$ cat src/rtl/id_ex_hazard_stage_if.sv
// ID-to-EX boundary of the pipeline: decoded control, operands and register indices
// coming from ID, their registered copies going to EX, and the hazard/bubble status.
interface id_ex_hazard_stage_if #(
  parameter int XLEN      = 32,
  parameter int CNT_WIDTH = 16
);
  logic                 Hold_in;
  logic                 RegWrite_in;
  logic                 MemWrite_in;
  logic                 ALUSrc_in;
  logic                 Branch_in;
  logic                 MemRead_in;
  logic [2:0]           ALUOp_in;
  logic [XLEN-1:0]      RS1data_in;
  logic [XLEN-1:0]      RS2data_in;
  logic [XLEN-1:0]      Imm_in;
  logic [4:0]           RS1addr_in;
  logic [4:0]           RS2addr_in;
  logic [4:0]           RDaddr_in;

  logic                 RegWrite_out;
  logic                 MemWrite_out;
  logic                 ALUSrc_out;
  logic                 MemRead_out;
  logic [2:0]           ALUOp_out;
  logic [XLEN-1:0]      RS1data_out;
  logic [XLEN-1:0]      RS2data_out;
  logic [XLEN-1:0]      Imm_out;
  logic [4:0]           RS1addr_out;
  logic [4:0]           RS2addr_out;
  logic [4:0]           RDaddr_out;
  logic                 Stall_out;
  logic [CNT_WIDTH-1:0] BubbleCnt_out;

  // Flow control: there is no valid/ready pair. Stall_out=1 means the ID instruction
  // is not accepted this edge (PC and IF/ID must hold it); Hold_in=1 freezes this stage.
  modport master (
    output Hold_in, RegWrite_in, MemWrite_in, ALUSrc_in, Branch_in, MemRead_in, ALUOp_in,
           RS1data_in, RS2data_in, Imm_in, RS1addr_in, RS2addr_in, RDaddr_in,
    input  RegWrite_out, MemWrite_out, ALUSrc_out, MemRead_out, ALUOp_out,
           RS1data_out, RS2data_out, Imm_out, RS1addr_out, RS2addr_out, RDaddr_out,
           Stall_out, BubbleCnt_out
  );

  modport slave (
    input  Hold_in, RegWrite_in, MemWrite_in, ALUSrc_in, Branch_in, MemRead_in, ALUOp_in,
           RS1data_in, RS2data_in, Imm_in, RS1addr_in, RS2addr_in, RDaddr_in,
    output RegWrite_out, MemWrite_out, ALUSrc_out, MemRead_out, ALUOp_out,
           RS1data_out, RS2data_out, Imm_out, RS1addr_out, RS2addr_out, RDaddr_out,
           Stall_out, BubbleCnt_out
  );
endinterface

$ cat src/rtl/id_ex_hazard_stage.sv
// ID/EX pipeline register with load-use hazard detection, bubble insertion and a
// saturating count of inserted bubbles.
module id_ex_hazard_stage #(
  parameter int XLEN      = 32,
  parameter int CNT_WIDTH = 16
) (
  input logic                 clk_i,
  input logic                 rst_i,
  id_ex_hazard_stage_if.slave bus
);

  logic                 ex_regwrite;
  logic                 ex_memwrite;
  logic                 ex_alusrc;
  logic                 ex_memread;
  logic [2:0]           ex_aluop;
  logic [XLEN-1:0]      ex_rs1data;
  logic [XLEN-1:0]      ex_rs2data;
  logic [XLEN-1:0]      ex_imm;
  logic [4:0]           ex_rs1addr;
  logic [4:0]           ex_rs2addr;
  logic [4:0]           ex_rdaddr;
  logic [CNT_WIDTH-1:0] bubble_cnt;

  logic id_live;
  logic id_uses_rs2;
  logic hazard;

  // An ID slot with no side effects (all-zero control) is a bubble and never stalls.
  always_comb begin
    id_live     = bus.RegWrite_in | bus.MemWrite_in | bus.Branch_in | bus.MemRead_in;
    id_uses_rs2 = id_live & (~bus.ALUSrc_in | bus.MemWrite_in);
    hazard      = ex_memread & (ex_rdaddr != 5'd0) & id_live &
                  ((ex_rdaddr == bus.RS1addr_in) |
                   (id_uses_rs2 & (ex_rdaddr == bus.RS2addr_in)));
  end

  always_ff @(posedge clk_i) begin
    if (rst_i) begin
      ex_regwrite <= 1'b0;
      ex_memwrite <= 1'b0;
      ex_alusrc   <= 1'b0;
      ex_memread  <= 1'b0;
      ex_aluop    <= 3'd0;
      ex_rs1data  <= '0;
      ex_rs2data  <= '0;
      ex_imm      <= '0;
      ex_rs1addr  <= 5'd0;
      ex_rs2addr  <= 5'd0;
      ex_rdaddr   <= 5'd0;
      bubble_cnt  <= '0;
    end else if (!bus.Hold_in) begin
      // On a hazard only the control fields are squashed; data fields are don't-care.
      ex_regwrite <= hazard ? 1'b0 : bus.RegWrite_in;
      ex_memwrite <= hazard ? 1'b0 : bus.MemWrite_in;
      ex_alusrc   <= hazard ? 1'b0 : bus.ALUSrc_in;
      ex_memread  <= hazard ? 1'b0 : bus.MemRead_in;
      ex_aluop    <= hazard ? 3'd0 : bus.ALUOp_in;
      ex_rs1data  <= bus.RS1data_in;
      ex_rs2data  <= bus.RS2data_in;
      ex_imm      <= bus.Imm_in;
      ex_rs1addr  <= bus.RS1addr_in;
      ex_rs2addr  <= bus.RS2addr_in;
      ex_rdaddr   <= bus.RDaddr_in;
      if (hazard && (bubble_cnt != {CNT_WIDTH{1'b1}}))
        bubble_cnt <= bubble_cnt + CNT_WIDTH'(1);
    end
  end

  assign bus.RegWrite_out  = ex_regwrite;
  assign bus.MemWrite_out  = ex_memwrite;
  assign bus.ALUSrc_out    = ex_alusrc;
  assign bus.MemRead_out   = ex_memread;
  assign bus.ALUOp_out     = ex_aluop;
  assign bus.RS1data_out   = ex_rs1data;
  assign bus.RS2data_out   = ex_rs2data;
  assign bus.Imm_out       = ex_imm;
  assign bus.RS1addr_out   = ex_rs1addr;
  assign bus.RS2addr_out   = ex_rs2addr;
  assign bus.RDaddr_out    = ex_rdaddr;
  assign bus.Stall_out     = hazard;
  assign bus.BubbleCnt_out = bubble_cnt;

endmodule

$ cat src/flat_wrapper.sv
// flat-port wrapper written by rule: the top's interface ports become plain ports
module id_ex_hazard_stage_flat 
#(
  parameter int XLEN      = 32,
  parameter int CNT_WIDTH = 16
)
  (clk_i, rst_i, bus_Hold_in, bus_RegWrite_in, bus_MemWrite_in, bus_ALUSrc_in, bus_Branch_in, bus_MemRead_in, bus_ALUOp_in, bus_RS1data_in, bus_RS2data_in, bus_Imm_in, bus_RS1addr_in, bus_RS2addr_in, bus_RDaddr_in, bus_RegWrite_out, bus_MemWrite_out, bus_ALUSrc_out, bus_MemRead_out, bus_ALUOp_out, bus_RS1data_out, bus_RS2data_out, bus_Imm_out, bus_RS1addr_out, bus_RS2addr_out, bus_RDaddr_out, bus_Stall_out, bus_BubbleCnt_out);
  id_ex_hazard_stage_if #(.XLEN(XLEN), .CNT_WIDTH(CNT_WIDTH)) bus_i ();
  input logic clk_i;
  input logic rst_i;
  input wire logic [$bits(bus_i.Hold_in)-1:0] bus_Hold_in;
  input wire logic [$bits(bus_i.RegWrite_in)-1:0] bus_RegWrite_in;
  input wire logic [$bits(bus_i.MemWrite_in)-1:0] bus_MemWrite_in;
  input wire logic [$bits(bus_i.ALUSrc_in)-1:0] bus_ALUSrc_in;
  input wire logic [$bits(bus_i.Branch_in)-1:0] bus_Branch_in;
  input wire logic [$bits(bus_i.MemRead_in)-1:0] bus_MemRead_in;
  input wire logic [$bits(bus_i.ALUOp_in)-1:0] bus_ALUOp_in;
  input wire logic [$bits(bus_i.RS1data_in)-1:0] bus_RS1data_in;
  input wire logic [$bits(bus_i.RS2data_in)-1:0] bus_RS2data_in;
  input wire logic [$bits(bus_i.Imm_in)-1:0] bus_Imm_in;
  input wire logic [$bits(bus_i.RS1addr_in)-1:0] bus_RS1addr_in;
  input wire logic [$bits(bus_i.RS2addr_in)-1:0] bus_RS2addr_in;
  input wire logic [$bits(bus_i.RDaddr_in)-1:0] bus_RDaddr_in;
  output wire logic [$bits(bus_i.RegWrite_out)-1:0] bus_RegWrite_out;
  output wire logic [$bits(bus_i.MemWrite_out)-1:0] bus_MemWrite_out;
  output wire logic [$bits(bus_i.ALUSrc_out)-1:0] bus_ALUSrc_out;
  output wire logic [$bits(bus_i.MemRead_out)-1:0] bus_MemRead_out;
  output wire logic [$bits(bus_i.ALUOp_out)-1:0] bus_ALUOp_out;
  output wire logic [$bits(bus_i.RS1data_out)-1:0] bus_RS1data_out;
  output wire logic [$bits(bus_i.RS2data_out)-1:0] bus_RS2data_out;
  output wire logic [$bits(bus_i.Imm_out)-1:0] bus_Imm_out;
  output wire logic [$bits(bus_i.RS1addr_out)-1:0] bus_RS1addr_out;
  output wire logic [$bits(bus_i.RS2addr_out)-1:0] bus_RS2addr_out;
  output wire logic [$bits(bus_i.RDaddr_out)-1:0] bus_RDaddr_out;
  output wire logic [$bits(bus_i.Stall_out)-1:0] bus_Stall_out;
  output wire logic [$bits(bus_i.BubbleCnt_out)-1:0] bus_BubbleCnt_out;
  assign bus_i.Hold_in = bus_Hold_in;
  assign bus_i.RegWrite_in = bus_RegWrite_in;
  assign bus_i.MemWrite_in = bus_MemWrite_in;
  assign bus_i.ALUSrc_in = bus_ALUSrc_in;
  assign bus_i.Branch_in = bus_Branch_in;
  assign bus_i.MemRead_in = bus_MemRead_in;
  assign bus_i.ALUOp_in = bus_ALUOp_in;
  assign bus_i.RS1data_in = bus_RS1data_in;
  assign bus_i.RS2data_in = bus_RS2data_in;
  assign bus_i.Imm_in = bus_Imm_in;
  assign bus_i.RS1addr_in = bus_RS1addr_in;
  assign bus_i.RS2addr_in = bus_RS2addr_in;
  assign bus_i.RDaddr_in = bus_RDaddr_in;
  assign bus_RegWrite_out = bus_i.RegWrite_out;
  assign bus_MemWrite_out = bus_i.MemWrite_out;
  assign bus_ALUSrc_out = bus_i.ALUSrc_out;
  assign bus_MemRead_out = bus_i.MemRead_out;
  assign bus_ALUOp_out = bus_i.ALUOp_out;
  assign bus_RS1data_out = bus_i.RS1data_out;
  assign bus_RS2data_out = bus_i.RS2data_out;
  assign bus_Imm_out = bus_i.Imm_out;
  assign bus_RS1addr_out = bus_i.RS1addr_out;
  assign bus_RS2addr_out = bus_i.RS2addr_out;
  assign bus_RDaddr_out = bus_i.RDaddr_out;
  assign bus_Stall_out = bus_i.Stall_out;
  assign bus_BubbleCnt_out = bus_i.BubbleCnt_out;
  id_ex_hazard_stage #(.XLEN(XLEN), .CNT_WIDTH(CNT_WIDTH)) u_core (.clk_i(clk_i), .rst_i(rst_i), .bus(bus_i));
endmodule
$ cat config.mk
export PLATFORM = asap7
export DESIGN_NAME = id_ex_hazard_stage_flat
export DESIGN_NICKNAME = d
export VERILOG_FILES = /design/src/rtl/id_ex_hazard_stage_if.sv /design/src/rtl/id_ex_hazard_stage.sv /design/src/flat_wrapper.sv
export SDC_FILE = /design/constraint.sdc
export NUM_CORES = 1
export LEC_CHECK = 0
export ABC_CLOCK_PERIOD_IN_PS = 285
export BUFFER_PORTS_ARGS = -buffer_cell BUFx2_ASAP7_75t_R
export CORE_MARGIN = 0.5
export CORE_UTILIZATION = 45
export CORNER = TC
export CTS_CLUSTER_DIAMETER = 15
export DETAILED_ROUTE_END_ITERATION = 6
export HOLD_SLACK_MARGIN = 2.0
export PLACE_DENSITY = 0.75
export SETUP_SLACK_MARGIN = 20.0
export SLEW_MARGIN = 20
export SYNTH_ARGS = -nofsm -noshare
export SYNTH_HDL_FRONTEND = slang
export SYNTH_SLANG_ARGS = --single-unit
$ cat constraint.sdc
# times in ps, capacitances in fF
create_clock -name clk_i -period 285 [get_ports clk_i]
set_input_delay 28.5 -clock clk_i [delete_from_list [all_inputs] [get_ports clk_i]]
set_output_delay 28.5 -clock clk_i [all_outputs]
set_load 0.5 [all_outputs]
# == Word-level counts from Yosys, hierarchy flattened ==
# Index checks and enable logic that the tools add are counted.
# classes
n_addsub,1
bitwise_logic,12
n_reduce_logical,3
muxes,5
eq_ne,3
# op_table
operator,count
adder 16 x 1 -> 16 bit (second input constant),1
inequality test 16 bit (second input constant),1
== test 5 bit,2
bitwise AND 1 bit,5
bitwise OR 1 bit,5
nonzero test 5 bit,1
2-to-1 mux 1 bit,4
2-to-1 mux 3 bit,1
NOT 1 bit,2
AND reduction 2 bit,1
logical AND 1 bit,1
# totals
input_bits,122
output_inout_bits,135
ff_bits,134

# == Logic depth before layout (Yosys ltp) ==
# Gate-level depths: netlist of run 1.
# logic_depth
depth_word,9
depth_mapped,7
mapped_depth_nobuf,5

# == Worst setup path before layout of run 1 ==
# OpenSTA, ideal clock, no wires.
# synth_path
path_type,flip-flop to flip-flop
from,reg u_core.bubble_cnt[0] (netlist: u_core.bus.BubbleCnt_out[0])
to,reg u_core.bubble_cnt[7] (netlist: u_core.bus.BubbleCnt_out[7])
setup_slack_ps,-5.2
path_buffers,2
stages_incl_launch_ff,8
setup_ps,20.2
arrival_time_ps,270.0
path_cell_list,DFFHQNx1 OR5x1 BUFx6f OR2x6 OA211x2 BUFx6f NAND3x1 AND3x2
# synth_via
elab_chain_cells,3
# synth_lines
item,line,source
"start, declared",id_ex_hazard_stage.sv:23,logic [CNT_WIDTH-1:0] bubble_cnt;
"start signal, assigned",id_ex_hazard_stage.sv:66,bubble_cnt <= bubble_cnt + CNT_WIDTH'(1);
branches (longest 3 deep; another with adder 16 x 1 -> 16 bit),n/a,
# Several ways; the timed one is not identified.
# A chain may end at the register's enable or synchronous reset.

# == Final worst setup path of run 1 ==
# layout_path
from,reg u_core.ex_rdaddr[4] (netlist: u_core.bus.RDaddr_out[4])
to,out bus_Stall_out
# layout_via
elab_chain_cells,4
# layout_lines
item,line,source
"start, declared",id_ex_hazard_stage.sv:22,logic [4:0] ex_rdaddr;
"start signal, assigned",id_ex_hazard_stage.sv:64,ex_rdaddr <= bus.RDaddr_in;
== test 5 bit / nonzero test 5 bit (equally long branches),"id_ex_hazard_stage.sv:35, id_ex_hazard_stage.sv:33",
bitwise AND 1 bit (on tied branches),"id_ex_hazard_stage.sv:35, id_ex_hazard_stage.sv:33",
bitwise OR 1 bit / bitwise AND 1 bit (equally long branches),"id_ex_hazard_stage.sv:34, id_ex_hazard_stage.sv:33",
bitwise AND 1 bit *,id_ex_hazard_stage.sv:33,hazard = ex_memread & (ex_rdaddr != 5'd0) & id_live &
"end, declared",flat_wrapper.sv:35,output wire logic [$bits(bus_i.Stall_out)-1:0] bus_Stall_out;
# Mark *: on every way between the ends. The rest lies on a longest branch, timed or not.

==> flow_summary.toml, run 1 <==
[drt]
drt_first_pass_iters = 3
drcViolationCount = 0
detail-route-antenna-nets = 0
routed_wl_um = 1950
wl_per_cell_um = 1.67
num_vias = 7231
first_iter_violations = 155
vias_per_cell = 6.20

[setup_path]
rr_startpoint = "u_core.bus.RDaddr_out[4]$_SDFFE_PP0N_"
crit_path_end_kind = "output pin"
cp_max_fo = 4
reg2reg_slack_ps = -30
worst_ep_required_time_ps = 257
critPathKind = "register to output pin"
reg2reg_to = "u_core.bus.RegWrite_out$_SDFFE_PP0N_"
crit_end = "bus_Stall_out"
ff2ff_path_depth = 10
crit_path_start = "u_core.bus.RDaddr_out[4]$_SDFFE_PP0N_"
worstPathArrival_ps = 296
cp-start-kind = "register"

[layout]
layout.nets = 1175
post-route-cell-area_um2 = 123
diodes = 0
synthToLayoutAreaGrowth_pct = 47.3
drive_gt1_share_pct = 68.9

[pwr]
leakagePower_nw = 118
p_seq_share_pct = 40.9
vdd_drop_max_mv = 4.51
combPwrFrac_pct = 16.5
p_switching_mw = 0.333
power.share.clock_pct = 42.6
cellPowerDensity_nw_per_um2 = 11900
switching_share_pct = 22.7
p_int_mw = 1.14

[sta]
clock_skew_ps = 4.72
setup_violations = 16
tightest_slew_ps = 152
min_period_over_period_pct = 114
rsz0062_at_grt = "yes"
timing.hold.ws_ps = 5.48
fmax_mhz = 3080
final_max_slew_viol_count = 0
setup_ws_ps = -40.0
min_period_ps = 325
maxSlewHeadroom_pct = 52.4
hold_viol = 0

[status]
status = "complete, but fails checks"
violations = "negative setup slack"

[clock_network]
htree_levels = 4
cts_buffers = 17
clk_pin_slew_ps = 15
numClockSinks = 134
clock_latency_ps = 82
cts_root_buf = "BUFx4"
clk_path_buf_depth = 2
cts_tree = "done"

[placed_design]
placed_area_um2 = 105
numPortBuffers = 256
gp_congestion = 0.563
hpwlAfterDp_um = 1310

[floorplan]
die_x_um = 14.6
die_area_um2 = 214
rows = 50
die_h_um = 14.6
io_pins = 257
initial_core_util_pct = 45.7
core_um2 = 183

[synthesis]
syn_avg_cell_area_um2 = 0.128
synth_cells = 653
synth_most_common_cell = "INVx1"
syn_nets = 775
synth_top_area_cell = "DFFHQNx1"
synth_cell_types = 26
ys_seq_area_share_pct = 46.7
async_flop_share_pct = 0
synth_ff_type = "DFFHQNx1"
synth_common_cells = "INVx1 (141), DFFHQNx1 (134), OA211x2 (121), OR2x2 (113), BUFx2 (39)"
synth_top_area_share_pct = 46.7
yosys_warnings = 1
ys_ff_latch = 134
synth_area_leaders = "DFFHQNx1 (47%), OA211x2 (17%), OR2x2 (12%)"
synth_area_um2 = 83.7

[flow_run]
cap_violations = 0

[global_route]
grt-ovfl-total = 0
grt_pass1_vias = 7030
grt_pass1_wl_um = 3140
grt_max_degree = 64
grt_use_total_pct = 11.2

[hold_path]
hp-class = "primary input to register"
min_from = "bus_MemWrite_in"
==> state kept, by name (all words and copies together), names as in the netlist <==
signal,cells
u_core.bus.Imm_out,32
u_core.bus.RS1data_out,32
u_core.bus.RS2data_out,32
u_core.bus.BubbleCnt_out,16
u_core.bus.RDaddr_out,5
u_core.bus.RS1addr_out,5
u_core.bus.RS2addr_out,5
u_core.bus.ALUOp_out,3
u_core.bus.ALUSrc_out,1
u_core.bus.MemRead_out,1
u_core.bus.MemWrite_out,1
u_core.bus.RegWrite_out,1
==> timing repair <==
item | in CTS | in global routing
gates resized for setup | 25 | 6
setup buffers | 15 | 1
endpoints found under the setup margin | 15 | 24
pin swaps | 16 | 9
gates cloned | 1 | 0
endpoints found under the hold margin | 121 | 0
hold buffers | 126 | 0
==> power groups by stage <==
stage          clock network, mW  logic (mW)  registers [mW]
2_1_floorplan                  0       0.123           0.618
3_3_place_gp                   0       0.197           0.618
3_5_place_dp                   0       0.197           0.619
4_1_cts                    0.632       0.239           0.602
5_1_grt                    0.651       0.254           0.603
6_report                   0.626       0.242           0.602
==> kinds of logic (layout without fill, tap and decap cells) <==
| family | Yosys count | in the layout | share of synthesized area [%] |
|---|---|---|---|
| AOI/OAI and AO/OA | 148 | 148 | 20.7 |
| and+or+nand+nor | 176 | 176 | 19.3 |
| DFF | 134 | 134 | 46.7 |
| buffers and inverters | 186 | 599 | 11.6 |
| xor gates and xnor gates | 9 | 9 | 1.73 |
==> cell type report <==
cell class	count	area, um^2
fill	909	59.7
sequential	134	39.1
multi-input combinational	333	36.0
timing repair buffer	426	33.2
inverter	141	6.21
clock buffer	26	5.32
tap	100	2.92
clock inverter	6	0.539
==> routing by layer <==
layer	GRT usage [%]	wire (um)	vias up
M6	0	0	0
M3	21.6	916	503
M2	24.7	720	3669
M1	-	-	2911
M5	3.89	97	0
M4	4.77	216	148
M7	0	0	-
==> cell usage in the layout (no fill, tap or decap), drive strengths merged <==
| cell | instances |
|---|---|
| AND4 | 4 |
| OA21 | 2 |
| AOI21 | 3 |
| OR3 | 4 |
| OA211 | 121 |
| AND3 | 9 |
| DFFHQN | 134 |
| AND2 | 16 |
| XOR2 | 9 |
| NAND3 | 4 |
| BUF | 452 |
| AOI211 | 2 |
| AO21 | 16 |
| AO31 | 4 |
| NOR2 | 6 |
| OR4 | 3 |
| OR5 | 4 |
| AND5 | 4 |
| INV | 147 |
| OR2 | 114 |
| NAND2 | 8 |
==> through the flow <==
stage	TNS, ps	std cells	power, mW	worst slack (ps)	util [%]
2_1_floorplan	-5.65	653	0.741	-5.18	-
3_3_place_gp	0	991	0.815	11.4	57.2
3_5_place_dp	0	991	0.815	8.82	57.2
4_1_cts	-367	1165	1.47	-43.2	67.0
5_1_grt	-527	1166	1.51	-50.9	67.4
6_report	-369	1166	1.47	-40.0	67.4
==> worst min-delay path by stage <==
stage                                                 to  slack, ps  depth (start not counted)
2_1_floorplan  u_core.bus.BubbleCnt_out[13]$_SDFFE_PP0P_         24                          1
3_3_place_gp   u_core.bus.BubbleCnt_out[13]$_SDFFE_PP0P_         55                          2
3_5_place_dp   u_core.bus.BubbleCnt_out[13]$_SDFFE_PP0P_         55                          2
4_1_cts             u_core.bus.MemWrite_out$_SDFFE_PP0N_          2                          4
5_1_grt             u_core.bus.MemWrite_out$_SDFFE_PP0N_          3                          4
6_report            u_core.bus.MemWrite_out$_SDFFE_PP0N_          5                          4
==> critical path, stage by stage (launching register included) <==
cell and delay (ps):
DFFHQNx1 65, XOR2x2 42, AND5x1 36, AO21x2 21, BUFx6f 17, AND2x4 18
BUFx6f 15
(Power assumes the default switching activity.)
==> inputs of run 2 (changes only) <==
CORE_ASPECT_RATIO = 0.8   (was not set)
==> flow_summary.toml, run 2 (synthesis gave the netlist of run 1 again) <==
[pwr]
cellPowerDensity_nw_per_um2 = 11900
fin_total_pwr_mw = 1.46
vdd_drop_max_mv = 5.54
leakagePower_nw = 117

[layout]
synthToLayoutAreaGrowth_pct = 45.9
multi_input_area_um2 = 35.7
register_area_um2 = 39.1
final_cell_mix = "BUFx2 (383), INVx1 (139), DFFHQNx1 (134)"
diodes = 0
drive_gt1_share_pct = 68.6
layout.cells.non_filler = 1155
layout.nets = 1175
layout_commonest_cell = "BUFx2"
utilization_pct = 66.2
n_fill_cell = 884

[status]
violations = "negative setup slack"
status = "complete, but fails checks"

[sta]
setup_violations = 15
maxSlewHeadroom_pct = 39.2
hold_viol = 0
rsz0062_at_grt = "yes"
tightest_slew_ps = 195
timing.hold.ws_ps = 13.7
setup_tns_ps = -324
min_period_ps = 328
final_max_slew_viol_count = 0
fmax_mhz = 3050
clock_skew_ps = 4.68
min_period_over_period_pct = 115
setup_ws_ps = -42.6

[setup_path]
cp_max_fo = 3
ff2ff_path_depth = 10
crit_path_end_kind = "output pin"
worst_ep_required_time_ps = 257
cp-start-kind = "register"
worstPathArrival_ps = 299
critPathKind = "register to output pin"

[clock_network]
cts_root_buf = "BUFx4"
clk_pin_slew_ps = 15
clock_latency_ps = 82
cts_tree = "done"
htree_levels = 4
numClockSinks = 134
clk_path_buf_depth = 2
cts_buffers = 17

[drt]
num_vias = 7232
vias_per_cell = 6.26
first_iter_violations = 150
detail-route-antenna-nets = 0
wl_per_cell_um = 1.74
drcViolationCount = 0
routed_wl_um = 2010
drt_first_pass_iters = 4

[floorplan]
initial_core_util_pct = 45.4
core_um2 = 184
die_x_um = 16.2
die_h_um = 13.2
die_area_um2 = 214
io_pins = 257
rows = 45

[placed_design]
numPortBuffers = 256
place_inst = 980
gp_congestion = 0.550
hpwlAfterDp_um = 1290

[hold_path]
hp-class = "primary input to register"
hold_depth = 4

[global_route]
grt_pass1_vias = 6972
grt-ovfl-total = 0
grt_use_total_pct = 11.3
grt_max_degree = 77
grt_pass1_wl_um = 3150

[flow_run]
cap_violations = 0
## run 2: final cells by class
| type | count | share of cell area (%) |
|---|---|---|
| Clock buffer | 24 | 4.13 |
| Clock inverter | 7 | 0.513 |
| Inverter | 141 | 5.09 |
| Multi-Input combinational cell | 333 | 29.2 |
| Sequential cell | 134 | 32.0 |
| Tap cell | 90 | 2.15 |
| Timing Repair Buffer | 426 | 26.9 |
## run 2: metal layers
layer / vias to the layer above / global-route usage, % / wire [um]
M4: 135 / 5.90 / 263
M1: 2911 / - / -
M3: 516 / 20.7 / 901
M5: 0 / 2.74 / 67
M7: - / 0 / 0
M2: 3670 / 25.9 / 776
M6: 0 / 0 / 0
## run 2: worst max-delay path, stage by stage, from the launching register on
cell      delay, ps
DFFHQNx1         63
XOR2x2           39
AND5x1           39
AO21x1           23
BUFx6f           20
AND2x4           18
BUFx6f           14
## run 2: repair_timing
action	CTS	global route
hold endpoints to repair	117	4
setup endpoints to repair	13	24
gates cloned	2	0
hold buffers	124	4
gates resized for setup	22	5
setup buffers	13	1
pin swaps	17	8
## run 2: final timing paths
path	startpoint	to	slack, ps
setup / recovery	u_core.bus.RDaddr_out[2]$_SDFFE_PP0N_	bus_Stall_out	-43
hold / removal	bus_RS2data_in[2]	u_core.bus.RS2data_out[2]$_SDFFE_PP0N_	14
setup reg to reg	u_core.bus.RDaddr_out[2]$_SDFFE_PP0N_	u_core.bus.BubbleCnt_out[15]$_SDFFE_PP0P_	-31
hold reg to reg	u_core.bus.BubbleCnt_out[14]$_SDFFE_PP0P_	u_core.bus.BubbleCnt_out[14]$_SDFFE_PP0P_	68
## run 2: power breakdown
part           leakage, nW  total, mW  switching, mW  internal, mW
combinational         78.5      0.242         0.0915         0.150
clock                 8.33      0.612          0.232         0.380
sequential            30.3      0.602         0.0104         0.592
total                  117       1.46          0.334          1.12
## run 2: stage by stage
| stage | instance area (um^2) | setup slack, ps |
|---|---|---|
| CTS | 122 | -44.9 |
| detailed placement | 104 | 5.28 |
| finish | 122 | -42.6 |
| floorplan | 84.1 | -5.18 |
| global route | 122 | -54.7 |
| global placement | 104 | 8.97 |
==> inputs of run 3 (changes only) <==
ABC_CLOCK_PERIOD_IN_PS = 280   (was 285)
clock period = 280 ps   (was 285 ps; I/O delays follow)
==> flow_summary.toml, run 3 (synthesis gave the netlist of run 1 again) <==
[status]
status = "complete, but fails checks"
violations = "negative setup slack"

[layout]
synthToLayoutAreaGrowth_pct = 45.8
layout.cells.non_filler = 1154
post-route-cell-area_um2 = 122
diodes = 0
layout.nets = 1174
drive_gt1_share_pct = 68.3
layout_commonest_cell = "BUFx2"
final_cell_mix = "BUFx2 (384), INVx1 (138), DFFHQNx1 (134)"
utilization_pct = 66.2

[floorplan]
die_x_um = 16.2
core_um2 = 184
io_pins = 257
initial_core_util_pct = 45.4
rows = 45
die_area_um2 = 214
die_h_um = 13.2

[setup_path]
cp-start-kind = "register"
worst_ep_required_time_ps = 252
cpMaxStageDelayCell = "DFFHQNx1"
cp_num_buf_inv = 2
cp_top_family = "flip-flops"
cp_slowest_stage_delay_ps = 61
worstPathArrival_ps = 298
crit_path_cell_trace = "XOR2x2, AND5x1, AO21x1, BUFx6f, AND2x4, BUFx6f"
cp_common_cell = "BUFx6f"
cp_max_fo = 3
crit_path_end_kind = "output pin"
critPathKind = "register to output pin"

[pwr]
vdd_drop_max_mv = 5.86
cellPowerDensity_nw_per_um2 = 12500
fin_total_pwr_mw = 1.52
leakagePower_nw = 117

[placed_design]
numPortBuffers = 256
place_inst = 982
gp_congestion = 0.562
placed_area_um2 = 104
hpwlAfterDp_um = 1290

[sta]
clock_skew_ps = 5.46
rsz0062_at_grt = "yes"
tightest_slew_ps = 140
final_max_slew_viol_count = 0
setup_violations = 21
hold_viol = 0
setup_ws_ps = -46.0
timing.hold.ws_ps = 12.7
min_period_ps = 326
min_period_over_period_pct = 116
maxSlewHeadroom_pct = 56.2
fmax_mhz = 3070

[drt]
vias_per_cell = 6.27
detail-route-antenna-nets = 0
drcViolationCount = 0
first_iter_violations = 106
num_vias = 7230
wl_per_cell_um = 1.72
drt_first_pass_iters = 4
routed_wl_um = 1990

[flow_run]
cap_violations = 0

[global_route]
grt_pass1_vias = 6824
grt_use_total_pct = 11.2
grt_max_degree = 95
grt_pass1_wl_um = 3120
grt-ovfl-total = 0

[clock_network]
clk_path_buf_depth = 2
htree_levels = 4
numClockSinks = 134
cts_tree = "done"
cts_buffers = 17
clock_latency_ps = 83
cts_root_buf = "BUFx4"
clk_pin_slew_ps = 15

[hold_path]
hp-class = "primary input to register"
## run 3: repair_timing
| action | CTS | global route |
|---|---|---|
| cloned | 1 | 1 |
| setup buffers | 9 | 2 |
| endpoints found under the hold margin | 125 | 0 |
| setup endpoints to repair | 23 | 25 |
| pin swaps | 8 | 9 |
| resized for setup | 13 | 10 |
| hold buffers | 128 | 0 |
## run 3: per-layer routing
metal | part of all wire [%] | vias to the layer above | global-route usage [%] | wire length [um]
M1 | - | 2911 | - | -
M4 | 14 | 132 | 5.55 | 269
M5 | 3.6 | 0 | 3.00 | 72
M3 | 44 | 572 | 19.9 | 869
M2 | 39 | 3615 | 26.4 | 779
M6 | 0 | 0 | 0 | 0
M7 | 0 | - | 0 | 0
## run 3: final timing paths
kind                                              from                                   endpoint  cells past startpoint  slack, ps
max reg2reg      u_core.bus.RDaddr_out[1]$_SDFFE_PP0N_   u_core.bus.BubbleCnt_out[5]$_SDFFE_PP0P_                      9        -20
min reg2reg  u_core.bus.BubbleCnt_out[14]$_SDFFE_PP0P_  u_core.bus.BubbleCnt_out[14]$_SDFFE_PP0P_                      1         66
max              u_core.bus.RDaddr_out[3]$_SDFFE_PP0N_                              bus_Stall_out                      6        -46
min                                        bus_Hold_in        u_core.bus.Imm_out[26]$_SDFFE_PP0N_                      3         13
## run 3: area by class of cell
| cell class | count | area (um^2) |
|---|---|---|
| fill | 921 | 62.4 |
| sequential | 134 | 39.1 |
| multi-input combinational | 333 | 35.2 |
| timing repair buffer | 425 | 32.8 |
| inverter | 141 | 6.24 |
| clock buffer | 29 | 5.95 |
| tap | 90 | 2.62 |
| clock inverter | 2 | 0.146 |
## run 3: tightest hold or removal path, stage by stage
cell,delay [ps]
BUFx3,17
INVx3,23
OA211x2,38
## run 3: power breakdown
part,leakage [nW],internal (mW),total (mW),switching (mW)
registers,30.3,0.603,0.613,0.0105
logic,77.8,0.151,0.244,0.0924
clock network,9.04,0.441,0.664,0.223
total,117,1.20,1.52,0.326
## run 3: stage by stage
step           setup TNS, ps  setup WS (ps)
5_1_grt                 -350          -57.8
3_3_place_gp               0           7.53
3_5_place_dp               0           4.96
6_report                -167          -46.0
4_1_cts                -96.0          -51.0
2_1_floorplan          -30.0          -10.2
